**src/rtl/nts_rx_buffer_arbiter.sv**
```systemverilog
// rtl/nts_rx_buffer_arbiter.sv - two-requester round-robin arbiter for the nts_rx_buffer read port
//
// Purpose:
//   Serialises reads from the header parser (requester 0) and the
//   crypto/extension engine (requester 1) onto the single buffer access
//   port. Sequences the rd_en / wait / rd_dv handshake, routes the returned
//   word to the granted requester, and aborts reads the buffer never
//   completes with an error response.
//
// Ports:
//   i_clk, i_areset_n          clock, asynchronous active-low reset
//   i_clear                    synchronous flush; drops any in-flight read
//   i_reqN/i_addrN/i_wordsizeN requester N level request, byte address, size code
//   o_dvN/o_errN               requester N one-cycle response pulse, timeout flag
//   o_rd_data                  shared response data, valid with o_dv0/o_dv1
//   o_busy                     high whenever the arbiter is not idle
//   i_access_port_wait         buffer busy; no new grant while high
//   o_access_port_addr/_wordsize/_rd_en   read command to the buffer
//   i_access_port_rd_dv/_rd_data          read response from the buffer

module nts_rx_buffer_arbiter #(
  parameter int ADDR_WIDTH = 8,
  parameter int TIMEOUT    = 64
) (
  input  logic                  i_clk,
  input  logic                  i_areset_n,
  input  logic                  i_clear,

  input  logic                  i_req0,
  input  logic [ADDR_WIDTH+2:0] i_addr0,
  input  logic [2:0]            i_wordsize0,
  output logic                  o_dv0,
  output logic                  o_err0,

  input  logic                  i_req1,
  input  logic [ADDR_WIDTH+2:0] i_addr1,
  input  logic [2:0]            i_wordsize1,
  output logic                  o_dv1,
  output logic                  o_err1,

  output logic [63:0]           o_rd_data,
  output logic                  o_busy,

  input  logic                  i_access_port_wait,
  output logic [ADDR_WIDTH+2:0] o_access_port_addr,
  output logic [2:0]            o_access_port_wordsize,
  output logic                  o_access_port_rd_en,
  input  logic                  i_access_port_rd_dv,
  input  logic [63:0]           i_access_port_rd_data
);

  localparam int CNT_W = $clog2(TIMEOUT) + 1;
  localparam logic [CNT_W-1:0] CNT_LAST = CNT_W'(TIMEOUT - 1);

  typedef enum logic [1:0] {
    S_IDLE  = 2'd0,
    S_ISSUE = 2'd1,
    S_WAIT  = 2'd2,
    S_RESP  = 2'd3
  } state_t;

  state_t                state_q, state_d;
  logic [CNT_W-1:0]      cnt_q, cnt_d;
  logic                  last_grant_q, last_grant_d;
  logic                  grant_q, grant_d;
  logic [ADDR_WIDTH+2:0] addr_q, addr_d;
  logic [2:0]            wordsize_q, wordsize_d;
  logic                  rd_en_q, rd_en_d;
  logic                  dv0_q, dv0_d;
  logic                  dv1_q, dv1_d;
  logic                  err0_q, err0_d;
  logic                  err1_q, err1_d;
  logic [63:0]           rd_data_q, rd_data_d;
  logic                  busy_q, busy_d;
  logic                  pick;

  always_comb begin
    state_d      = state_q;
    cnt_d        = cnt_q;
    last_grant_d = last_grant_q;
    grant_d      = grant_q;
    addr_d       = addr_q;
    wordsize_d   = wordsize_q;
    rd_data_d    = rd_data_q;
    rd_en_d      = 1'b0;
    dv0_d        = 1'b0;
    dv1_d        = 1'b0;
    err0_d       = 1'b0;
    err1_d       = 1'b0;
    pick         = 1'b0;

    case (state_q)
      S_IDLE: begin
        if (!i_access_port_wait && (i_req0 || i_req1)) begin
          // On contention the requester that was not served last wins.
          if (i_req0 && i_req1) begin
            pick = ~last_grant_q;
          end else begin
            pick = i_req1;
          end
          grant_d      = pick;
          last_grant_d = pick;
          addr_d       = pick ? i_addr1 : i_addr0;
          wordsize_d   = pick ? i_wordsize1 : i_wordsize0;
          rd_en_d      = 1'b1;
          state_d      = S_ISSUE;
        end
      end

      S_ISSUE: begin
        cnt_d   = '0;
        state_d = S_WAIT;
      end

      S_WAIT: begin
        // A response arriving on the last allowed cycle still wins over the timeout.
        if (i_access_port_rd_dv) begin
          rd_data_d = i_access_port_rd_data;
          dv0_d     = ~grant_q;
          dv1_d     = grant_q;
          state_d   = S_RESP;
        end else if (cnt_q == CNT_LAST) begin
          rd_data_d = '0;
          dv0_d     = ~grant_q;
          dv1_d     = grant_q;
          err0_d    = ~grant_q;
          err1_d    = grant_q;
          state_d   = S_RESP;
        end else begin
          cnt_d = cnt_q + CNT_W'(1);
        end
      end

      S_RESP: begin
        state_d = S_IDLE;
      end

      default: begin
        state_d = S_IDLE;
      end
    endcase

    // Flush drops the in-flight read silently; the last address and data stay visible.
    if (i_clear) begin
      state_d      = S_IDLE;
      cnt_d        = '0;
      last_grant_d = 1'b1;
      grant_d      = grant_q;
      addr_d       = addr_q;
      wordsize_d   = wordsize_q;
      rd_data_d    = rd_data_q;
      rd_en_d      = 1'b0;
      dv0_d        = 1'b0;
      dv1_d        = 1'b0;
      err0_d       = 1'b0;
      err1_d       = 1'b0;
    end

    busy_d = (state_d != S_IDLE);
  end

  always_ff @(posedge i_clk or negedge i_areset_n) begin
    if (!i_areset_n) begin
      state_q      <= S_IDLE;
      cnt_q        <= '0;
      last_grant_q <= 1'b1;
      grant_q      <= 1'b0;
      addr_q       <= '0;
      wordsize_q   <= '0;
      rd_en_q      <= 1'b0;
      dv0_q        <= 1'b0;
      dv1_q        <= 1'b0;
      err0_q       <= 1'b0;
      err1_q       <= 1'b0;
      rd_data_q    <= '0;
      busy_q       <= 1'b0;
    end else begin
      state_q      <= state_d;
      cnt_q        <= cnt_d;
      last_grant_q <= last_grant_d;
      grant_q      <= grant_d;
      addr_q       <= addr_d;
      wordsize_q   <= wordsize_d;
      rd_en_q      <= rd_en_d;
      dv0_q        <= dv0_d;
      dv1_q        <= dv1_d;
      err0_q       <= err0_d;
      err1_q       <= err1_d;
      rd_data_q    <= rd_data_d;
      busy_q       <= busy_d;
    end
  end

  assign o_dv0                  = dv0_q;
  assign o_err0                 = err0_q;
  assign o_dv1                  = dv1_q;
  assign o_err1                 = err1_q;
  assign o_rd_data              = rd_data_q;
  assign o_busy                 = busy_q;
  assign o_access_port_addr     = addr_q;
  assign o_access_port_wordsize = wordsize_q;
  assign o_access_port_rd_en    = rd_en_q;

endmodule

```
**config.mk**
```make
export PLATFORM = ihp-sg13g2
export DESIGN_NAME = nts_rx_buffer_arbiter
export DESIGN_NICKNAME = d
export VERILOG_FILES = /design/src/rtl/nts_rx_buffer_arbiter.sv
export SDC_FILE = /design/constraint.sdc
export NUM_CORES = 1
export LEC_CHECK = 0
export BUFFER_PORTS_ARGS = -buffer_cell sg13g2_buf_4
export CAP_MARGIN = 15
export CORE_ASPECT_RATIO = 0.5
export CORE_MARGIN = 35
export CORE_UTILIZATION = 39
export CTS_BUF_LIST = sg13g2_buf_8
export DETAILED_ROUTE_END_ITERATION = 8
export HOLD_SLACK_MARGIN = 0.06
export MAX_ROUTING_LAYER = Metal4
export PLACE_DENSITY_LB_ADDON = 0.12
export REMOVE_ABC_BUFFERS = 1
export SYNTH_ARGS = -nofsm -noshare
export SYNTH_HDL_FRONTEND = slang
export SYNTH_SLANG_ARGS = --single-unit
```
**constraint.sdc**
```tcl
create_clock -name i_clk -period 2.3 [get_ports i_clk]
set_clock_uncertainty 0.15 [all_clocks]
set_input_delay 0.115 -clock i_clk [delete_from_list [all_inputs] [get_ports i_clk]]
set_output_delay 0.115 -clock i_clk [all_outputs]
set_load 0.01 [all_outputs]
```
==> impl_metrics.py, run 1 <==
metrics = {
    "status": {
        "outcome": "finished with violations",
        "violations": "max-fanout violations",
    },
    "setup_path": {
        "critPathKind": "in -> reg",
        "critical_path.max_stage_delay_ps": 430,
        "cp.arrival_ps": 2000,
        "crit_family": "buffers and inverters",
        "critPathBufInv": 5,
        "crit_slowest_cell": "o21ai_1",
        "worstRegToRegCells": 5,
        "r2r-end": "o_access_port_addr[10]$_DFFE_PN0P_",
        "cp-end-kind": "flop",
        "critPathLaunchType": "input port",
        "crit_chain": "dlygate4sd3_1 -> buf_4 -> inv_1 -> o21ai_1 -> buf_2 -> mux2_1 -> dlygate4sd3_1 -> mux2_1",
        "r2r-start": "last_grant_q$_DFFE_PN1P_",
        "rrSetupSlack_ps": 420,
        "required_ps": 2260,
        "path_max_fanout": 8,
    },
    "floorplan": {
        "core-area_um2": 18400,
        "start_util_pct": 40.3,
        "rows": 25,
        "fp.dieW_um": 265,
        "io_pins": 183,
        "die_y_um": 168,
        "tap_cells": 0,
        "die_area_um2": 44400,
    },
    "pwr": {
        "cellPowerDensity_nw_per_um2": 463,
        "irDropWorstVdd_uv": 10900,
        "cellLeakagePower_nw": 515,
    },
    "sta": {
        "relSlewSlack_pct": 78.2,
        "rsz0062_at_grt": "false",
        "max_freq_mhz": 488,
        "finalSetupTns_ps": 0,
        "setup_viol": 0,
        "finalCriticalPeriod_ps": 2050,
        "slew_viol_final": 0,
        "drv_fanout": 1,
        "final_hold_viol_count": 0,
        "timing.final.crit_share_pct": 89.0,
        "setup_slack_ps": 252,
        "worst_pin_slew_ps": 547,
    },
    "finish": {
        "stdcell_count": 727,
        "final_nets": 827,
        "final_layout_size_suffix_gt1_share_pct": 28.2,
        "diodes": 0,
        "area_growth_syn_to_layout_pct": 64.0,
        "design_area_um2": 12200,
        "fin_util_pct": 66.0,
    },
    "cts": {
        "cts-buffers-inserted": 17,
        "post-cts-setup-buffer-count": 0,
        "cts_root_buf": "buf_8",
        "clock_latency_ps": 230,
        "cts_tree": "built",
        "cts.path.max_buffers": 2,
        "ctsHtreeMaxLevel": 4,
        "clk_pin_slew_worst_paths_ps": 30,
        "cts.repair.resized": 0,
        "cts_sinks": 95,
    },
    "global_routing": {
        "grt_usage_pct": 8.78,
        "grt_max_degree": 17,
        "grt-ovfl-total": 0,
        "grt_pass1_wl_um": 31100,
        "grt_pass1_vias": 4009,
        "grt_antenna_before_repair": 0,
    },
    "logic_synthesis": {
        "synthDistinctLibCells": 24,
        "synthesis.instances": 406,
        "synthesis.area_um2": 7420,
        "avgSynthCellArea_um2": 18.3,
        "synth_warnings": 1,
        "ys_ff_latch": 95,
        "yosysSeqAreaShare_pct": 62.7,
    },
    "routing": {
        "wl_per_cell_um": 30.1,
        "drtIter0Drc": 216,
        "drtAntennaViolNets": 0,
        "routed_wl_um": 21900,
        "dr.pass1.iters": 4,
        "drc": 0,
        "via_per_inst": 5.16,
        "vias": 3754,
    },
    "placed_design": {
        "place_ws_ps": 723,
        "dp_hpwl_um": 16800,
        "gp_congestion": 0.656,
        "io_buffers": 182,
        "placed_area_um2": 10200,
        "placed_cells": 611,
    },
    "min_path": {
        "hold_path_class": "reg -> reg",
        "hold-path-endpoint": "cnt_q[6]$_DFFE_PN0P_",
        "min_path_cells": 2,
        "hold_start": "cnt_q[6]$_DFFE_PN0P_",
    },
    "job": {
        "cap_viol_max_count": 0,
    },
}
## worst max-delay path by stage
stage | from | endpoint | slack [ps] | depth (start not counted)
after CTS | i_req0 | o_access_port_addr[4]$_DFFE_PN0P_ | 280 | 8
after floorplan | state_q[0]$_DFF_PN0_ | o_rd_data[0]$_DFFE_PN0P_ | -490 | 4
after global routing | i_req0 | o_access_port_addr[9]$_DFFE_PN0P_ | 180 | 8
after global placement | state_q[0]$_DFF_PN0_ | o_rd_data[49]$_DFFE_PN0P_ | 750 | 7
after detailed placement | cnt_q[0]$_DFFE_PN0P_ | o_rd_data[34]$_DFFE_PN0P_ | 720 | 6
final | i_req0 | o_access_port_addr[10]$_DFFE_PN0P_ | 250 | 8
## tightest hold or removal path: stages, from the launching register on
cell and delay, ps:
dfrbpq_1 180, inv_1 30, a21oi_1 30
## cells in the final DEF (no fill, tap or decap), types with 7 or more instances in the layout
cell type and count:
buf_8 17, buf_4 182, dlygate4sd3_1 98, buf_1 37, dfrbpq_1 95, inv_1 76, nor3_1 7, nand2_1 69
o21ai_1 76, mux2_1 29
## final cells by class
| cell class | instances | area, um2 |
|---|---|---|
| inverter | 75 | 408 |
| clock buffer | 17 | 401 |
| clock inverter | 1 | 5.44 |
| fill | 843 | 6250 |
| sequential | 95 | 4650 |
| multi-input combinational | 217 | 2140 |
| timing repair buffer | 322 | 4560 |
## registers in the layout, summed over array words and instances, names as in the netlist
signal and flops:
last_grant_q 1, o_rd_data 64, cnt_q 7, grant_q 1
o_busy 1, o_access_port_wordsize 3, state_q 2, o_err1 1
o_access_port_rd_en 1, o_dv0 1, o_dv1 1, o_err0 1
o_access_port_addr 11
## metal layers
layer | share of wire (%) | track usage [%] | routed length [um]
Metal4 | 2.2 | 0.286 | 477
Metal5 | 0 | - | 0
Metal2 | 64 | 18.0 | 14000
Metal3 | 34 | 8.20 | 7450
## synth_stat cells
cell | instances | area, um2
dfrbpq_1 | 95 | 4650
o21ai_1 | 76 | 689
inv_1 | 75 | 408
nand2_1 | 69 | 501
mux2_1 | 29 | 526
buf_2 | 13 | 118
nor3_1 | 7 | 63.5
nor2_1 | 5 | 36.3
nor2b_1 | 5 | 45.4
a22oi_1 | 3 | 32.5
and3_1 | 3 | 38.1
buf_8 | 3 | 70.8
nand2b_1 | 3 | 27.2
nand4_1 | 3 | 32.7
nor4_1 | 3 | 32.7
or2_1 | 3 | 27.2
a21oi_1 | 2 | 18.1
and2_1 | 2 | 18.1
buf_1 | 2 | 14.5
a21oi_2 | 1 | 14.5
and4_1 | 1 | 14.5
buf_4 | 1 | 14.5
nand3_1 | 1 | 9.07
or3_1 | 1 | 12.7
## stage by stage
stage	total power [mW]	hold WS [ps]
detailed placement	4.61	115
CTS	5.68	122
global route	5.88	145
finish	5.63	122
floorplan	3.61	23.7
global placement	4.60	113
## timing repair
action	4_1_cts	5_1_grt
endpoints found under the hold margin	91	0
endpoints found under the setup margin	0	0
hold buffers	98	0
## cell families (layout without fill, tap and decap cells)
family / after synthesis / after routing / synth area share [%]
compound gates: 82 / 82 / 10.2
mux: 29 / 29 / 7.09
flops: 95 / 95 / 62.7
simple gates: 106 / 106 / 11.6
buf+inv: 94 / 415 / 8.44
## power by group
part           internal, mW  total [mW]  switching (mW)
Combinational         0.906        1.50           0.592
Sequential             2.99        3.19           0.206
Clock                 0.539       0.934           0.395
Total                  4.43        5.63            1.19
No activity file was read; power rests on OpenSTA's default activity.
==> run 2: changes to the inputs <==
==> constraint.sdc (replaced) <==
create_clock -name i_clk -period 1.8 [get_ports i_clk]
set_clock_uncertainty 0.15 [all_clocks]
set_input_delay 0.09 -clock i_clk [delete_from_list [all_inputs] [get_ports i_clk]]
set_output_delay 0.09 -clock i_clk [all_outputs]
set_load 0.01 [all_outputs]
==> run 2 against run 1 <==
  * The flow still finishes with violations (max-fanout violations)
  * Clock power rose by 27%
  * Non-clock buffer count grew 7
  * Via count up 2.3%
  * Utilization rose by 0.53 points
  * Register-to-register slack worse by 210 ps
  * Count of clock-buffer cells in the layout unchanged
  * Global-route usage increased by 0.13 points
  * Combinational power grew 29%
  * Sequential power up 28%
  * Critical path depth down 3
  * Largest cell class unchanged
  * Highest routed layer unchanged
==> impl_metrics.py, run 2 (synthesis results as in run 1) <==
metrics = {
    "cts": {
        "cts.repair.resized": 0,
        "cts_hold_buf": 99,
        "post-cts-setup-buffer-count": 0,
        "cts_root_buf": "buf_8",
        "clock_latency_ps": 230,
        "clk_pin_slew_worst_paths_ps": 30,
        "ctsHtreeMaxLevel": 4,
        "cts-buffers-inserted": 17,
        "cts_tree": "built",
        "cts.path.max_buffers": 2,
        "cts_sinks": 95,
    },
    "global_routing": {
        "grt-ovfl-total": 0,
        "grt_pass1_vias": 4113,
        "grt_max_degree": 17,
        "grt_usage_pct": 8.91,
        "grt_pass1_wl_um": 31900,
        "use_metal2_pct": 19.0,
        "busiest_layer": "Metal2",
        "metal3_usage_pct": 7.99,
        "grt_antenna_before_repair": 0,
        "grt_util_metal4_pct": 0,
    },
    "finish": {
        "diodes": 0,
        "final_common_cell": "buf_4",
        "final_layout_size_suffix_gt1_share_pct": 28.2,
        "largest_reg_flops": 64,
        "area_growth_syn_to_layout_pct": 65.3,
        "design_area_um2": 12300,
        "final_nets": 834,
        "mostFrequentLayoutCells": "buf_4 (183), dlygate4sd3_1 (99), dfrbpq_1 (95)",
    },
    "floorplan": {
        "die_area_um2": 44400,
        "core-area_um2": 18400,
        "tap_cells": 0,
        "die_y_um": 168,
        "fp.dieW_um": 265,
        "rows": 25,
        "io_pins": 183,
        "start_util_pct": 40.3,
    },
    "setup_path": {
        "cp.arrival_ps": 1550,
        "cp-end-kind": "flop",
        "required_ps": 1760,
        "worstRegToRegCells": 5,
        "path_max_fanout": 5,
        "critPathLaunchType": "flop",
        "critPathKind": "reg -> reg",
    },
    "sta": {
        "slew_viol_final": 0,
        "timing.final.crit_share_pct": 88.1,
        "rsz0062_at_grt": "false",
        "whs_ps": 64.9,
        "final_hold_viol_count": 0,
        "max_freq_mhz": 630,
        "setup_slack_ps": 214,
        "setup_viol": 0,
        "relSlewSlack_pct": 77.8,
        "finalCriticalPeriod_ps": 1590,
        "drv_fanout": 1,
        "worst_pin_slew_ps": 557,
    },
    "pwr": {
        "irDropWorstVdd_uv": 13600,
        "cellLeakagePower_nw": 507,
        "cellPowerDensity_nw_per_um2": 586,
        "power.total_mw": 7.19,
    },
    "job": {
        "cap_viol_max_count": 0,
    },
    "routing": {
        "via_per_inst": 5.23,
        "dr.pass1.iters": 4,
        "wl_per_cell_um": 30.0,
        "drc": 0,
        "vias": 3842,
        "routed_wl_um": 22000,
        "drtIter0Drc": 188,
        "drtAntennaViolNets": 0,
    },
    "placed_design": {
        "dp_hpwl_um": 16800,
        "io_buffers": 182,
        "placed_area_um2": 10200,
        "place_ws_ps": 345,
        "gp_congestion": 0.661,
    },
    "status": {
        "outcome": "finished with violations",
        "violations": "max-fanout violations",
    },
    "min_path": {
        "hold_path_class": "in -> async",
    },
}
==> run 2: where the power goes <==
part | internal, mW | switching, mW
registers | 3.82 | 0.255
clock network | 0.689 | 0.497
logic | 1.16 | 0.776
total | 5.66 | 1.53
==> run 2: final timing paths <==
kind,from,endpoint,slack [ps]
worst min-delay path,i_areset_n,o_rd_data[40]$_DFFE_PN0P_,60
worst min register to register,cnt_q[6]$_DFFE_PN0P_,cnt_q[6]$_DFFE_PN0P_,120
max in group asynchronous,i_areset_n,o_rd_data[47]$_DFFE_PN0P_,1070
worst max register to register,state_q[1]$_DFF_PN0_,last_grant_q$_DFFE_PN1P_,210
min in group i_clk,cnt_q[6]$_DFFE_PN0P_,cnt_q[6]$_DFFE_PN0P_,120
worst max-delay path,state_q[1]$_DFF_PN0_,last_grant_q$_DFFE_PN1P_,210
==> run 2: area by class of cell <==
type | instances | area (um2)
clock inverter | 1 | 5.44
sequential | 95 | 4650
clock buffer | 17 | 401
timing repair buffer | 329 | 4650
multi-input combinational | 217 | 2140
fill | 854 | 6150
inverter | 75 | 408
==> run 2: through the flow <==
| stage | std cells | util [%] | TNS, ps |
|---|---|---|---|
| floorplan | 387 | - | -63130 |
| global placement | 616 | 55.6 | 0 |
| detailed placement | 617 | 55.6 | 0 |
| CTS | 734 | 66.6 | 0 |
| global route | 734 | 66.6 | 0 |
| finish | 734 | 66.6 | 0 |
==> run 2: layer usage <==
layer / vias up / wire length [um]
Metal5: - / 0
Metal4: 0 / 369
Metal3: 67 / 7180
Metal2: 1741 / 14400
Metal1: 2034 / -
==> run 2: worst max-delay path, cell delays in order (launching register included) <==
cell and delay, ps:
dfrbpq_1 200, or3_1 200, o21ai_1 90, dlygate4sd3_1 380, nor2b_1 90, dlygate4sd3_1 370
==> run 3: changes to the inputs <==
==> constraint.sdc (replaced) <==
create_clock -name i_clk -period 1.32 [get_ports i_clk]
set_clock_uncertainty 0.15 [all_clocks]
set_input_delay 0.066 -clock i_clk [delete_from_list [all_inputs] [get_ports i_clk]]
set_output_delay 0.066 -clock i_clk [all_outputs]
set_load 0.01 [all_outputs]
==> run 3 against run 2 <==
  * The flow still finishes with violations (max-fanout violations)
  * Hold slack improved by 59 ps
  * First-iteration DRC count increased by 3.2%
  * Sequential power increased by 37%
  * Die area unchanged
  * Sequential share of layout area decreased by 1.3 points
  * Routed wire length increased by 2.5%
  * Non-clock buffer count increased by 31
  * Utilization increased by 2.3 points
  * Register-to-register slack got worse by 130 ps
  * Count of clock-buffer cells in the layout unchanged
  * Sequential cell count unchanged
  * Setup slack got worse by 160 ps
==> impl_metrics.py, run 3 (synthesis results as in run 1) <==
metrics = {
    "sta": {
        "slew_viol_final": 0,
        "timing.final.crit_share_pct": 96.1,
        "finalCriticalPeriod_ps": 1270,
        "whs_ps": 124,
        "setup_viol": 0,
        "final_hold_viol_count": 0,
        "rsz0062_at_grt": "false",
        "worst_pin_slew_ps": 236,
        "relSlewSlack_pct": 90.6,
        "max_freq_mhz": 789,
        "drv_fanout": 1,
    },
    "min_path": {
        "hold_path_class": "reg -> reg",
        "min_path_cells": 2,
        "hold_start": "cnt_q[6]$_DFFE_PN0P_",
        "hold-path-endpoint": "cnt_q[6]$_DFFE_PN0P_",
    },
    "finish": {
        "stdcell_count": 765,
        "diodes": 0,
        "seqCellArea_um2": 4660,
        "final_nets": 865,
        "area_growth_syn_to_layout_pct": 71.1,
        "largest_reg_flops": 64,
        "mostFrequentLayoutCells": "buf_4 (186), dlygate4sd3_1 (99), dfrbpq_1 (94)",
        "final_layout_size_suffix_gt1_share_pct": 30.5,
        "fill_cells": 832,
        "final_common_cell": "buf_4",
        "multiInputGateArea_um2": 2160,
    },
    "routing": {
        "routed_wl_um": 22500,
        "drtAntennaViolNets": 0,
        "drtIter0Drc": 194,
        "vias": 3873,
        "dr.pass1.iters": 4,
        "drc": 0,
        "via_per_inst": 5.06,
        "wl_per_cell_um": 29.5,
    },
    "floorplan": {
        "die_y_um": 168,
        "start_util_pct": 40.3,
        "core-area_um2": 18400,
        "tap_cells": 0,
        "rows": 25,
        "die_area_um2": 44400,
        "io_pins": 183,
        "fp.dieW_um": 265,
    },
    "job": {
        "cap_viol_max_count": 0,
    },
    "global_routing": {
        "grt_max_degree": 17,
        "grt_usage_pct": 9.05,
        "grt_pass1_vias": 4129,
        "grt-ovfl-total": 0,
        "grt_pass1_wl_um": 32000,
        "grt_antenna_before_repair": 0,
    },
    "status": {
        "violations": "max-fanout violations",
        "outcome": "finished with violations",
    },
    "cts": {
        "ctsHtreeMaxLevel": 4,
        "cts.path.max_buffers": 2,
        "cts_tree": "built",
        "clk_pin_slew_worst_paths_ps": 30,
        "cts-buffers-inserted": 17,
        "cts_root_buf": "buf_8",
        "cts_sinks": 95,
        "clock_latency_ps": 230,
    },
    "setup_path": {
        "crit_slowest_cell": "dlygate4sd3_1",
        "cp.arrival_ps": 1220,
        "rrSetupSlack_ps": 80,
        "r2r-start": "state_q[0]$_DFF_PN0_",
        "r2r-end": "o_rd_data[13]$_DFFE_PN0P_",
        "critPathKind": "in -> reg",
        "critPathLaunchType": "input port",
        "cp-end-kind": "flop",
        "path_max_fanout": 8,
        "crit_chain": "dlygate4sd3_1 -> buf_4 -> inv_2 -> nor3_2 -> buf_8 -> buf_8 -> buf_1 -> buf_1 -> nand2_1 -> o21ai_1",
        "worstRegToRegCells": 8,
        "critical_path.max_stage_delay_ps": 350,
        "required_ps": 1270,
    },
    "placed_design": {
        "io_buffers": 182,
        "gp_congestion": 0.655,
        "dp_hpwl_um": 17200,
        "placed_cells": 643,
    },
    "pwr": {
        "cellLeakagePower_nw": 489,
        "irDropWorstVdd_uv": 10600,
        "cellPowerDensity_nw_per_um2": 776,
    },
}
==> run 3: changes by cell type in the layout (fill, tap and decap cells not counted), moves of 2 or more <==
cell     delta
buf_1      +11
buf_2       +8
buf_4       +3
buf_8       +9
nor2b_1     -2
nor2b_2     +2
==> run 3: report_power, final <==
group / switching (mW) / total, mW / internal [mW]
Combinational: 1.06 / 2.66 / 1.60
Clock: 0.688 / 1.63 / 0.940
Sequential: 0.359 / 5.57 / 5.21
Total: 2.10 / 9.85 / 7.75
==> run 3: area by class of cell <==
class,instances,area share [%]
repair buffers,360,39.9
flip-flops and latches,95,36.7
multi-input cells,217,17.0
inverters,75,3.23
clock buffers,17,3.16
clock inverters,1,0.0429
==> run 3: what timing repair did <==
item	in CTS	in global routing
pin swaps	0	3
endpoints found under the setup margin	24	71
gates resized for setup	6	8
endpoints found under the hold margin	108	0
hold buffers	100	0
setup buffers	0	6
==> run 3: routing by layer <==
metal	up-vias	global-route usage [%]	wire length, um
Metal5	-	-	0
Metal4	0	0.115	368
Metal3	34	8.17	7460
Metal2	1746	19.1	14700
Metal1	2093	-	-
==> run 3: per-stage QoR <==
step	setup WS (ps)	util (%)	setup TNS, ps	area [um2]	power (mW)
global route	0.144	68.9	0	12700	10.3
CTS	7.21	68.6	0	12600	9.94
finish	52.1	68.9	0	12700	9.85
floorplan	-1470	-	-102050	7200	6.29
global placement	90.4	57.2	0	10500	8.04
detailed placement	-120	57.4	-1650	10600	8.08
==> run 3: critical path: cells and delay by family <==
family                 cells  cell delay [ps]
buffers and inverters      7              920
AND/OR/NAND/NOR            2              190
AO/OA/AOI/OAI              1               40
==> run 3: worst max path at each step <==
stage | startpoint | endpoint | slack [ps] | cells past startpoint
2_1_floorplan | state_q[0]$_DFF_PN0_ | o_rd_data[0]$_DFFE_PN0P_ | -1470 | 4
3_3_place_gp | state_q[0]$_DFF_PN0_ | o_access_port_addr[10]$_DFFE_PN0P_ | 90 | 5
3_5_place_dp | state_q[0]$_DFF_PN0_ | o_rd_data[1]$_DFFE_PN0P_ | -120 | 9
4_1_cts | i_access_port_rd_dv | o_rd_data[29]$_DFFE_PN0P_ | 7 | 10
5_1_grt | cnt_q[2]$_DFFE_PN0P_ | o_rd_data[4]$_DFFE_PN0P_ | 0.1 | 6
6_report | i_access_port_rd_dv | o_rd_data[13]$_DFFE_PN0P_ | 50 | 10
